==> config.mk <==
export PLATFORM = ihp-sg13g2
export DESIGN_NAME = be_field_extractor
export DESIGN_NICKNAME = d
export VERILOG_FILES = /design/src/rtl/be_field_extractor.sv
export SDC_FILE = /design/constraint.sdc
export NUM_CORES = 1
export LEC_CHECK = 0
export BUFFER_PORTS_ARGS = -buffer_cell sg13g2_buf_2
export CAP_MARGIN = 10
export CORE_ASPECT_RATIO = 0.5
export CORE_MARGIN = 25
export CORE_UTILIZATION = 60
export CTS_CLUSTER_DIAMETER = 30
export DETAILED_ROUTE_END_ITERATION = 8
export PLACE_DENSITY = 0.83
export SYNTH_ARGS = -nofsm -noshare
export SYNTH_HDL_FRONTEND = slang
export SYNTH_SLANG_ARGS = --single-unit
export TNS_END_PERCENT = 30
==> constraint.sdc <==
create_clock -name clk -period 4.3 [get_ports clk]
set_input_delay 0.215 -clock clk [delete_from_list [all_inputs] [get_ports clk]]
set_output_delay 0.215 -clock clk [all_outputs]
set_load 0.1 [all_outputs]
==> src/rtl/be_field_extractor.sv <==
// be_field_extractor: pulls one big-endian field out of a byte stream and
// returns it in host order, zero-extended to the stream width.
module be_field_extractor #(
  parameter int unsigned OFFSET_W = 16,
  parameter int unsigned DATA_W   = 64
) (
  input  logic                  clk,
  input  logic                  rst_n,
  input  logic [OFFSET_W-1:0]   cfg_offset,
  input  logic [3:0]            cfg_size,
  input  logic [DATA_W-1:0]     s_tdata,
  input  logic [DATA_W/8-1:0]   s_tkeep,
  input  logic                  s_tlast,
  input  logic                  s_tvalid,
  output logic                  s_tready,
  output logic [DATA_W-1:0]     m_field,
  output logic                  m_err,
  output logic                  m_valid,
  input  logic                  m_ready
);

  localparam int unsigned LANES = DATA_W / 8;
  // Counter needs headroom past the largest offset plus one beat.
  localparam int unsigned CNT_W = OFFSET_W + 2;

  if (DATA_W != 64) begin : g_bad_width
    $fatal(1, "be_field_extractor: DATA_W must be 64");
  end

  typedef enum logic [1:0] {SOF, ACCUM, DRAIN} state_t;

  state_t              state;
  logic [CNT_W-1:0]    cnt;
  logic [OFFSET_W-1:0] off_q;
  logic [3:0]          sz_q;
  logic [DATA_W-1:0]   acc;

  logic                beat;
  logic [OFFSET_W-1:0] off_c;
  logic [3:0]          sz_c;
  logic                legal_c;
  logic [CNT_W-1:0]    base_c;
  logic [CNT_W-1:0]    fstart_c;
  logic [CNT_W-1:0]    fend_c;
  logic [CNT_W-1:0]    idx_c;
  logic [DATA_W-1:0]   acc_nxt_c;
  logic                done_c;
  logic [3:0]          nbytes_c;

  assign s_tready = !(m_valid && !m_ready);
  assign beat     = s_tvalid && s_tready;

  // Lane datapath: gather in-range bytes MSB-first and detect field completion.
  always_comb begin
    off_c     = (state == SOF) ? cfg_offset : off_q;
    sz_c      = (state == SOF) ? cfg_size : sz_q;
    legal_c   = (sz_c == 4'd2) || (sz_c == 4'd4) || (sz_c == 4'd8);
    base_c    = (state == SOF) ? '0 : cnt;
    acc_nxt_c = (state == SOF) ? '0 : acc;
    fstart_c  = CNT_W'(off_c);
    fend_c    = fstart_c + CNT_W'(sz_c);
    idx_c     = '0;
    done_c    = 1'b0;
    nbytes_c  = '0;
    for (int i = 0; i < LANES; i++) begin
      idx_c = base_c + CNT_W'(i);
      if (s_tkeep[i]) begin
        nbytes_c = nbytes_c + 4'd1;
        if ((idx_c >= fstart_c) && (idx_c < fend_c)) begin
          acc_nxt_c = {acc_nxt_c[DATA_W-9:0], s_tdata[8*i +: 8]};
          if (idx_c == fend_c - CNT_W'(1)) done_c = 1'b1;
        end
      end
    end
  end

  // Message state machine, byte counter and result register.
  always_ff @(posedge clk) begin
    if (!rst_n) begin
      state   <= SOF;
      cnt     <= '0;
      off_q   <= '0;
      sz_q    <= '0;
      acc     <= '0;
      m_valid <= 1'b0;
      m_err   <= 1'b0;
      m_field <= '0;
    end else begin
      if (m_valid && m_ready) m_valid <= 1'b0;
      if (beat) begin
        case (state)
          SOF, ACCUM: begin
            if (state == SOF) begin
              off_q <= cfg_offset;
              sz_q  <= cfg_size;
            end
            cnt <= s_tlast ? '0 : base_c + CNT_W'(nbytes_c);
            acc <= '0;
            if ((state == SOF) && !legal_c) begin
              m_valid <= 1'b1;
              m_err   <= 1'b1;
              m_field <= '0;
              state   <= s_tlast ? SOF : DRAIN;
            end else if (done_c) begin
              m_valid <= 1'b1;
              m_err   <= 1'b0;
              m_field <= acc_nxt_c;
              state   <= s_tlast ? SOF : DRAIN;
            end else if (s_tlast) begin
              m_valid <= 1'b1;
              m_err   <= 1'b1;
              m_field <= '0;
              state   <= SOF;
            end else begin
              acc   <= acc_nxt_c;
              state <= ACCUM;
            end
          end
          DRAIN: begin
            cnt <= '0;
            if (s_tlast) state <= SOF;
          end
          default: state <= SOF;
        endcase
      end
    end
  end

endmodule

==> impl_metrics.json, run 1 <==
{
  "outcome": "finished with violations",
  "violations": "fanout limit, setup timing",
  "required_ns": 4.49,
  "grt_pass1_wl_mm": 280,
  "io_pins": 164,
  "grt_pass1_vias": 36600,
  "die_h_um": 262,
  "dp_hpwl_mm": 159,
  "synth_cell_type_count": 42,
  "num_vias": 41900,
  "h-tree-depth": 5,
  "drv_fanout": 1,
  "drive_above_1_share": 0.123,
  "grt_antenna_before_repair": 0,
  "cts.clk_slew.worst_paths_ns": 0.02,
  "core_mm2": 0.0881,
  "whs_path_depth": 2,
  "netlist_area_mm2": 0.0541,
  "postLayoutCoreUtil": 0.690,
  "cap_viol_max_count": 0,
  "leakage_nw": 2090,
  "yosysWarnings": 1,
  "register_area_mm2": 0.00833,
  "path_max_fanout": 8,
  "arrival_ns": 4.56,
  "avgSynthCellArea_um2": 11.4,
  "ys_top_cells_by_count": "nand2_1 (527), o21ai_1 (472), nor2_1 (398)",
  "hold_class": "input pin to flip-flop",
  "rsz0062_at_grt": "yes",
  "grt_overflow": 0,
  "die_w_um": 474,
  "synth_top_cells_by_area": "dfrbpq_1 (15%), o21ai_1 (7.9%), nand2_1 (7.1%), xnor2_1 (5.6%), a21oi_1 (5.4%)",
  "routed_wl_mm": 198,
  "powerDensity_mw_per_mm2": 102,
  "start_util": 0.613,
  "finalSetupTns_ns": -0.570,
  "layout.nets": 5505,
  "root_buffer": "buf_16",
  "grt_usage": 0.194,
  "period_share": 1.02,
  "tightest_slew_ns": 0.596,
  "grt_max_degree": 17,
  "synth_cells": 4723,
  "period_needed_ns": 4.37,
  "clock_path_buffers": 3,
  "critical-path-max-stage-delay_ns": 0.29,
  "drc": 0,
  "ys.flop_type": "dfrbpq_1",
  "setup_violations": 15,
  "crit_slowest_cell": "o21ai_1",
  "cts_buffers": 49,
  "first_iter_violations": 6557,
  "final_max_slew_viol_count": 0,
  "n_tap_cell": 0,
  "num_rows": 55,
  "reg2regPathDepth": 27,
  "cts_tree": "done",
  "first_pass_iters": 6,
  "wire_per_inst_um": 36.6,
  "yosysMostFrequentCell": "nand2_1",
  "antenna_left": 0,
  "vdd_drop_max_mv": 4.17,
  "skew_ns": 0.0310,
  "diodes": 0,
  "clock.fmax_ghz": 0.229,
  "cpMostUsedCell": "buf_1",
  "multi_input_comb_area_mm2": 0.0377,
  "critPathKind": "flip-flop to flip-flop",
  "clock-sinks": 170,
  "viasPerCell": 7.74,
  "area_growth_pct": 12.4,
  "ys_seq_elements": 170,
  "cp-end-kind": "flip-flop",
  "hold_viol": 0,
  "fin_ws_ns": -0.0700,
  "yosys.area.top_type_share": 0.154,
  "dieArea_mm2": 0.124,
  "maxSlewHeadroom": 0.762,
  "fillers": 4388,
  "gp_congestion": 0.742,
  "cp-start-kind": "flip-flop",
  "yosysSeqAreaShare": 0.154,
  "insertion_delay_ns": 0.33,
  "synth_top_area_cell": "dfrbpq_1",
  "port_buffers": 163
}
==> path summary, 6_finish.rpt <==
kind              slack (ns)                     from                       to
setup / recovery       -0.07    state[1]$_SDFFE_PN0P_     acc[56]$_SDFFE_PN0P_
hold / removal           0.1                    rst_n       m_valid$_SDFF_PN0_
setup reg to reg       -0.07    state[1]$_SDFFE_PN0P_     acc[56]$_SDFFE_PN0P_
hold reg to reg         0.29  m_field[5]$_SDFFE_PN0P_  m_field[5]$_SDFFE_PN0P_
==> registers in the layout (all words and copies together), names as in the netlist <==
signal / flops
state: 2
acc: 64
m_field: 64
cnt: 18
off_q: 16
m_err: 1
m_valid: 1
sz_q: 4
==> kinds of logic (layout without fill, tap and decap cells) <==
| kind of cell | Yosys count | after routing | share of synthesized area |
|---|---|---|---|
| xor+xnor | 231 | 231 | 0.0620 |
| other cells | 1 | 170 | 0.000134 |
| flops | 170 | 170 | 0.154 |
| compound gates | 1328 | 1328 | 0.259 |
| mux | 148 | 148 | 0.0497 |
| simple gates | 1971 | 1971 | 0.319 |
| buf+inv | 874 | 1398 | 0.156 |
==> timing repair <==
action                                 4_1_cts  5_1_grt
pin swaps                                   21       78
endpoints found under the hold margin        0        0
resized for setup                           21      160
hold buffers                                 0        0
setup endpoints to repair                  124      131
setup buffers                               23      110
==> worst max-delay path: cells and delay by family (launching register included) <==
family          cells  cell delay, ns
simple gates        8            1.05
compound gates      9            1.57
flops               1            0.21
mux                 2            0.41
buf+inv             8            0.99
==> power breakdown <==
part	internal, mW	total (mW)	switching (mW)
Clock	1.66	2.39	0.734
Sequential	2.17	2.19	0.0216
Combinational	0.550	1.59	1.04
==> placed cells by master (no fill, tap or decap), types with 23 or more instances in the layout <==
cell type    n
buf_1      727
xor2_1      24
a221oi_1   180
nand2b_1    89
tiehi      170
nor3_1     153
and3_1      28
nand3_1    202
xnor2_1    207
buf_4       53
a21o_1     134
buf_16      51
or4_1       23
nor2b_1     44
a21oi_2     28
o21ai_1    472
or2_1       66
inv_1      163
a22oi_1    198
nor2_1     373
nor2_2      34
a21oi_1    309
nand4_1     90
nor4_1      66
nand3b_1    23
nand2_1    513
buf_8       42
and2_1     149
dfrbpq_1   170
mux2_1     139
buf_2      360
==> routing by layer <==
| metal | wire length (um) | part of all wire | vias to the layer above | GRT usage |
|---|---|---|---|---|
| Metal4 | 42600 | 0.21 | 633 | 0.0709 |
| Metal1 | - | - | 17700 | - |
| Metal2 | 69500 | 0.35 | 18300 | 0.422 |
| Metal3 | 78600 | 0.40 | 5308 | 0.286 |
| Metal5 | 7470 | 0.038 | - | 0.0174 |
==> metrics by stage <==
step,cell area [um^2],power (mW),hold WS [ns],instances,worst slack [ns]
2_1_floorplan,55300,3.30,0.263,4892,0.837
3_3_place_gp,56800,3.59,0.271,5223,-0.420
3_5_place_dp,56800,3.63,0.275,5224,-0.468
4_1_cts,59300,6.05,0.0216,5306,-0.0182
5_1_grt,60800,6.32,0.0276,5416,-0.0879
6_report,60800,6.17,0.0954,5416,-0.0700
==> area by class of cell <==
cell class | count | share of cell area
Multi-Input combinational cell | 3678 | 0.620
Tie cell | 170 | 0.0203
Inverter | 155 | 0.0139
Clock inverter | 10 | 0.000896
Sequential cell | 170 | 0.137
Clock buffer | 49 | 0.0366
Timing Repair Buffer | 1184 | 0.171
(Power assumes the default switching activity.)
==> run 2, diff against run 1 <==
--- a/config.mk
+++ b/config.mk
@@ -9,10 +9,10 @@
 export CAP_MARGIN = 10
 export CORE_ASPECT_RATIO = 0.5
 export CORE_MARGIN = 25
-export CORE_UTILIZATION = 60
+export CORE_UTILIZATION = 59
 export CTS_CLUSTER_DIAMETER = 30
 export DETAILED_ROUTE_END_ITERATION = 8
-export PLACE_DENSITY = 0.83
+export PLACE_DENSITY = 0.82
 export SYNTH_ARGS = -nofsm -noshare
 export SYNTH_HDL_FRONTEND = slang
 export SYNTH_SLANG_ARGS = --single-unit
==> run 2 against run 1 <==
Compared with the run above: register-to-register slack about the same; clock-buffer cell count unchanged; wire length down 0.49%; design area down 0.14%; clock skew up 0.0022 ns; clock power about the same; the flow still finishes with violations (fanout limit, setup timing); via count about the same; critical endpoint is now m_field[54]$_SDFFE_PN0P_.
==> impl_metrics.json, run 2 (synthesis gave the netlist of run 1 again) <==
{
  "fin_ws_ns": -0.0843,
  "antenna_left": 0,
  "num_rows": 56,
  "dp_hpwl_mm": 159,
  "vdd_drop_max_mv": 2.91,
  "finalSetupTns_ns": -0.284,
  "critPathKind": "flip-flop to flip-flop",
  "cts_tree": "done",
  "viasPerCell": 7.76,
  "top_regs": "acc (64), m_field (64), cnt (18)",
  "postLayoutCoreUtil": 0.671,
  "final_common_cell": "buf_1",
  "port_buffers": 163,
  "required_ns": 4.49,
  "first_iter_violations": 6521,
  "tightest_slew_ns": 0.533,
  "grt_antenna_before_repair": 0,
  "violations": "fanout limit, setup timing",
  "power_mw": 6.16,
  "root_buffer": "buf_16",
  "clock_path_buffers": 3,
  "period_needed_ns": 4.38,
  "cap_viol_max_count": 0,
  "grt_usage": 0.192,
  "area_growth_pct": 12.3,
  "dieArea_mm2": 0.126,
  "clock.fmax_ghz": 0.228,
  "core_mm2": 0.0904,
  "first_pass_iters": 6,
  "grt_pass1_vias": 37000,
  "io_pins": 164,
  "die_w_um": 478,
  "arrival_ns": 4.58,
  "powerDensity_mw_per_mm2": 102,
  "cp-start-kind": "flip-flop",
  "path_max_fanout": 8,
  "gp_congestion": 0.727,
  "fillers": 4627,
  "placed_cell_area_mm2": 0.0569,
  "n_tap_cell": 0,
  "grt_pass1_wl_mm": 281,
  "hold_class": "input pin to flip-flop",
  "hold_viol": 0,
  "leakage_nw": 2220,
  "layout_common_cells": "buf_1 (700), nand2_1 (516), o21ai_1 (472)",
  "grt_overflow": 0,
  "start_util": 0.598,
  "layout.nets": 5488,
  "setup_violations": 9,
  "clock-sinks": 170,
  "final_max_slew_viol_count": 0,
  "cts.hold.buffers_added": 0,
  "num_vias": 41900,
  "instances_no_fill": 5399,
  "period_share": 1.02,
  "critical-path-max-stage-delay_ns": 0.40,
  "h-tree-depth": 5,
  "grt_max_degree": 17,
  "insertion_delay_ns": 0.33,
  "die_h_um": 264,
  "cts_buffers": 49,
  "drive_above_1_share": 0.121,
  "outcome": "finished with violations",
  "skew_ns": 0.0332,
  "dpl.cell_count": 5234,
  "maxSlewHeadroom": 0.788,
  "cpMostUsedCell": "buf_1",
  "drv_fanout": 1,
  "routed_wl_mm": 197,
  "cts.clk_slew.worst_paths_ns": 0.02,
  "diodes": 0,
  "wire_per_inst_um": 36.5,
  "cp-end-kind": "flip-flop",
  "drc": 0,
  "fin_area_mm2": 0.0607,
  "crit_slowest_cell": "a221oi_1"
}
run 2: cell type report:
cell class	instances	area (um^2)	area share
Multi-Input combinational cell	3678	37600	0.620
Inverter	155	847	0.0140
Tie cell	170	1230	0.0203
Clock buffer	49	2220	0.0366
Sequential cell	170	8330	0.137
Timing Repair Buffer	1167	10400	0.171
Clock inverter	10	54.4	0.000897
run 2: path summary, 6_finish.rpt:
check / start / to / slack, ns / cells after the start
worst max-delay path: state[0]$_SDFFE_PN0P_ / m_field[54]$_SDFFE_PN0P_ / -0.08 / 29
worst min-delay path: s_tdata[57] / m_field[1]$_SDFFE_PN0P_ / 0.22 / 4
worst max register to register: state[0]$_SDFFE_PN0P_ / m_field[54]$_SDFFE_PN0P_ / -0.08 / 29
worst min register to register: m_field[0]$_SDFFE_PN0P_ / m_field[0]$_SDFFE_PN0P_ / 0.29 / 2
run 2: stage by stage:
step,hold slack [ns],worst slack (ns)
3_3_place_gp,0.273,-0.0281
5_1_grt,0.0657,-0.0536
4_1_cts,0.107,-0.0149
3_5_place_dp,0.277,-0.230
2_1_floorplan,0.263,0.837
6_report,0.222,-0.0843
run 2: per-layer routing:
layer   share of wire  track usage  wire length, um  vias up
Metal4           0.22       0.0678            42500      636
Metal2           0.35        0.425            69500    18200
Metal5          0.036       0.0146             7000        -
Metal1              -            -                -    17700
Metal3           0.40        0.282            78200     5386
run 2: power by group:
group / total, mW / switching, mW / internal [mW]
registers: 2.19 / 0.0217 / 2.17
clock network: 2.39 / 0.727 / 1.66
logic: 1.58 / 1.03 / 0.544
run 2: timing repair:
action | CTS | global route
setup buffers | 34 | 72
gates resized for setup | 23 | 111
cloned | 0 | 0
setup endpoints to repair | 126 | 128
pin swaps | 24 | 86
run 2: worst max-delay path, delay by kind of cell (launching register included):
kind / cells / cell delay, ns
simple gates: 7 / 1.00
buf+inv: 10 / 1.15
compound gates: 9 / 1.48
xor+xnor: 2 / 0.30
mux: 1 / 0.15
flops: 1 / 0.19
==> run 3, diff against run 2 <==
--- a/config.mk
+++ b/config.mk
@@ -5,14 +5,15 @@
 export SDC_FILE = /design/constraint.sdc
 export NUM_CORES = 1
 export LEC_CHECK = 0
-export BUFFER_PORTS_ARGS = -buffer_cell sg13g2_buf_2
 export CAP_MARGIN = 10
 export CORE_ASPECT_RATIO = 0.5
 export CORE_MARGIN = 25
 export CORE_UTILIZATION = 59
 export CTS_CLUSTER_DIAMETER = 30
 export DETAILED_ROUTE_END_ITERATION = 8
-export PLACE_DENSITY = 0.82
+export DONT_BUFFER_PORTS = 1
+export GPL_TIMING_DRIVEN = 0
+export PLACE_DENSITY = 0.8
 export SYNTH_ARGS = -nofsm -noshare
 export SYNTH_HDL_FRONTEND = slang
 export SYNTH_SLANG_ARGS = --single-unit
==> run 3 against run 2 <==
Compared with the run above: the flow still finishes with violations (fanout limit, setup timing); die area unchanged; wire length increased by 35%; first-iteration DRC count increased by 53%; worst setup slack lost 0.62 ns; power is 11% higher; global-route usage up 4.6 points; largest power group unchanged.
==> impl_metrics.json, run 3 (synthesis gave the netlist of run 1 again) <==
{
  "rsz0062_at_grt": "yes",
  "clock_path_buffers": 3,
  "port_buffers": 0,
  "h-tree-depth": 5,
  "worst-path-buf-inv": 18,
  "wire_per_inst_um": 45.6,
  "multi_input_comb_area_mm2": 0.0389,
  "whs_path_depth": 3,
  "routed_wl_mm": 266,
  "dieArea_mm2": 0.126,
  "clock.fmax_ghz": 0.200,
  "n_tap_cell": 0,
  "cp-end-kind": "flip-flop",
  "setup_violations": 132,
  "outcome": "finished with violations",
  "layout.nets": 5914,
  "drc": 0,
  "rr_startpoint": "state[1]$_SDFFE_PN0P_",
  "num_rows": 56,
  "gp_congestion": 0.724,
  "grt_pass1_wl_mm": 337,
  "fin_ws_ns": -0.702,
  "leakage_nw": 1890,
  "vdd_drop_max_mv": 8.52,
  "insertion_delay_ns": 0.32,
  "worstReg2RegEnd": "acc[47]$_SDFFE_PN0P_",
  "critPathTopFamily": "compound AO/OA/AOI/OAI gates",
  "holdCritStartpoint": "s_tdata[63]",
  "core_mm2": 0.0904,
  "fin_area_mm2": 0.0715,
  "io_pins": 164,
  "drive_above_1_share": 0.216,
  "grt_pass1_vias": 40500,
  "cts_tree": "done",
  "maxSlewHeadroom": 0.704,
  "required_ns": 4.50,
  "first_pass_iters": 9,
  "period_needed_ns": 5.00,
  "antenna_left": 0,
  "tightest_slew_ns": 0.741,
  "layout_common_cells": "buf_1 (772), nand2_1 (473), o21ai_1 (472)",
  "register_area_mm2": 0.00833,
  "placed_cell_area_mm2": 0.0575,
  "grt_antenna_before_repair": 0,
  "viasPerCell": 8.47,
  "fillers": 3515,
  "dp_hpwl_mm": 185,
  "critPathKind": "flip-flop to flip-flop",
  "top_regs": "acc (64), m_field (64), cnt (18)",
  "whs_ns": 0.181,
  "drv_fanout": 1,
  "cts_buffers": 49,
  "hold_class": "input pin to flip-flop",
  "first_iter_violations": 9999,
  "hold_viol": 0,
  "die_w_um": 478,
  "root_buffer": "buf_16",
  "cp-start-kind": "flip-flop",
  "clock-sinks": 170,
  "path_max_fanout": 8,
  "die_h_um": 264,
  "regToRegSetupSlack_ns": -0.70,
  "grt_usage": 0.238,
  "cpMostUsedCell": "buf_2",
  "crit_slowest_cell": "a221oi_1",
  "critical-path-max-stage-delay_ns": 0.34,
  "arrival_ns": 5.20,
  "cap_viol_max_count": 0,
  "num_vias": 49300,
  "skew_ns": 0.0301,
  "violations": "fanout limit, setup timing",
  "period_share": 1.16,
  "reg2regPathDepth": 36,
  "hold_end": "m_field[7]$_SDFFE_PN0P_",
  "grt_overflow": 0,
  "final_common_cell": "buf_1",
  "grt_max_degree": 17,
  "powerDensity_mw_per_mm2": 95.5,
  "cts.clk_slew.worst_paths_ns": 0.02,
  "area_growth_pct": 32.2,
  "start_util": 0.598,
  "final_max_slew_viol_count": 0
}
[run 3: worst max-delay path by stage]
stage / startpoint / to / slack [ns] / cells after the start
final: state[1]$_SDFFE_PN0P_ / acc[47]$_SDFFE_PN0P_ / -0.70 / 36
after global routing: state[1]$_SDFFE_PN0P_ / m_field[57]$_SDFFE_PN0P_ / -0.58 / 37
after CTS: state[0]$_SDFFE_PN0P_ / m_field[36]$_SDFFE_PN0P_ / -0.13 / 37
after detailed placement: state[1]$_SDFFE_PN0P_ / acc[47]$_SDFFE_PN0P_ / -3.74 / 43
after global placement: state[0]$_SDFFE_PN0P_ / m_field[60]$_SDFFE_PN0P_ / -0.73 / 28
after floorplan: state[1]$_SDFFE_PN0P_ / m_field[14]$_SDFFE_PN0P_ / 0.84 / 29
[run 3: layout make-up]
| class | count | share of cell area |
|---|---|---|
| antenna | 1 | 0.0000762 |
| buffer | 668 | 0.122 |
| clock buffer | 49 | 0.0311 |
| clock inverter | 10 | 0.000762 |
| inverter | 155 | 0.0122 |
| multi-input combinational | 3678 | 0.544 |
| sequential | 170 | 0.117 |
| tie | 170 | 0.0173 |
| timing repair buffer | 925 | 0.157 |
[run 3: what timing repair did]
action,4_1_cts,5_1_grt
hold buffers,0,2
pin swaps,319,296
gates resized for setup,845,313
setup buffers,398,231
endpoints found under the setup margin,155,139
hold endpoints to repair,0,2
[run 3: where the power goes]
part           switching [mW]  total [mW]  internal [mW]
logic                    1.31        2.23          0.915
registers              0.0119        2.18           2.17
clock network           0.758        2.42           1.66
total                    2.08        6.83           4.75
[run 3: worst min-delay path, cell delays in order]
cell	delay (ns)
o21ai_1	0.06
buf_4	0.09
o21ai_1	0.07
[run 3: metal layers]
layer | wire length, um | share of wire | vias to the layer above | GRT usage
Metal5 | 16100 | 0.061 | - | 0.0194
Metal4 | 71800 | 0.27 | 2065 | 0.126
Metal3 | 94100 | 0.35 | 7784 | 0.341
Metal2 | 83600 | 0.31 | 20900 | 0.495
Metal1 | - | - | 18600 | -
[run 3: per-stage QoR]
stage | total power, mW | utilization | std cells | setup WS, ns | setup TNS (ns)
6_report | 6.83 | 0.790 | 5826 | -0.702 | -63.59
5_1_grt | 6.94 | 0.790 | 5825 | -0.582 | -52.13
4_1_cts | 6.52 | 0.749 | 5620 | -0.134 | -3.08
3_5_place_dp | 3.85 | 0.636 | 5204 | -3.74 | -508.81
3_3_place_gp | 3.72 | 0.611 | 4892 | -0.726 | -65.34
2_1_floorplan | 3.30 | - | 4892 | 0.837 | 0
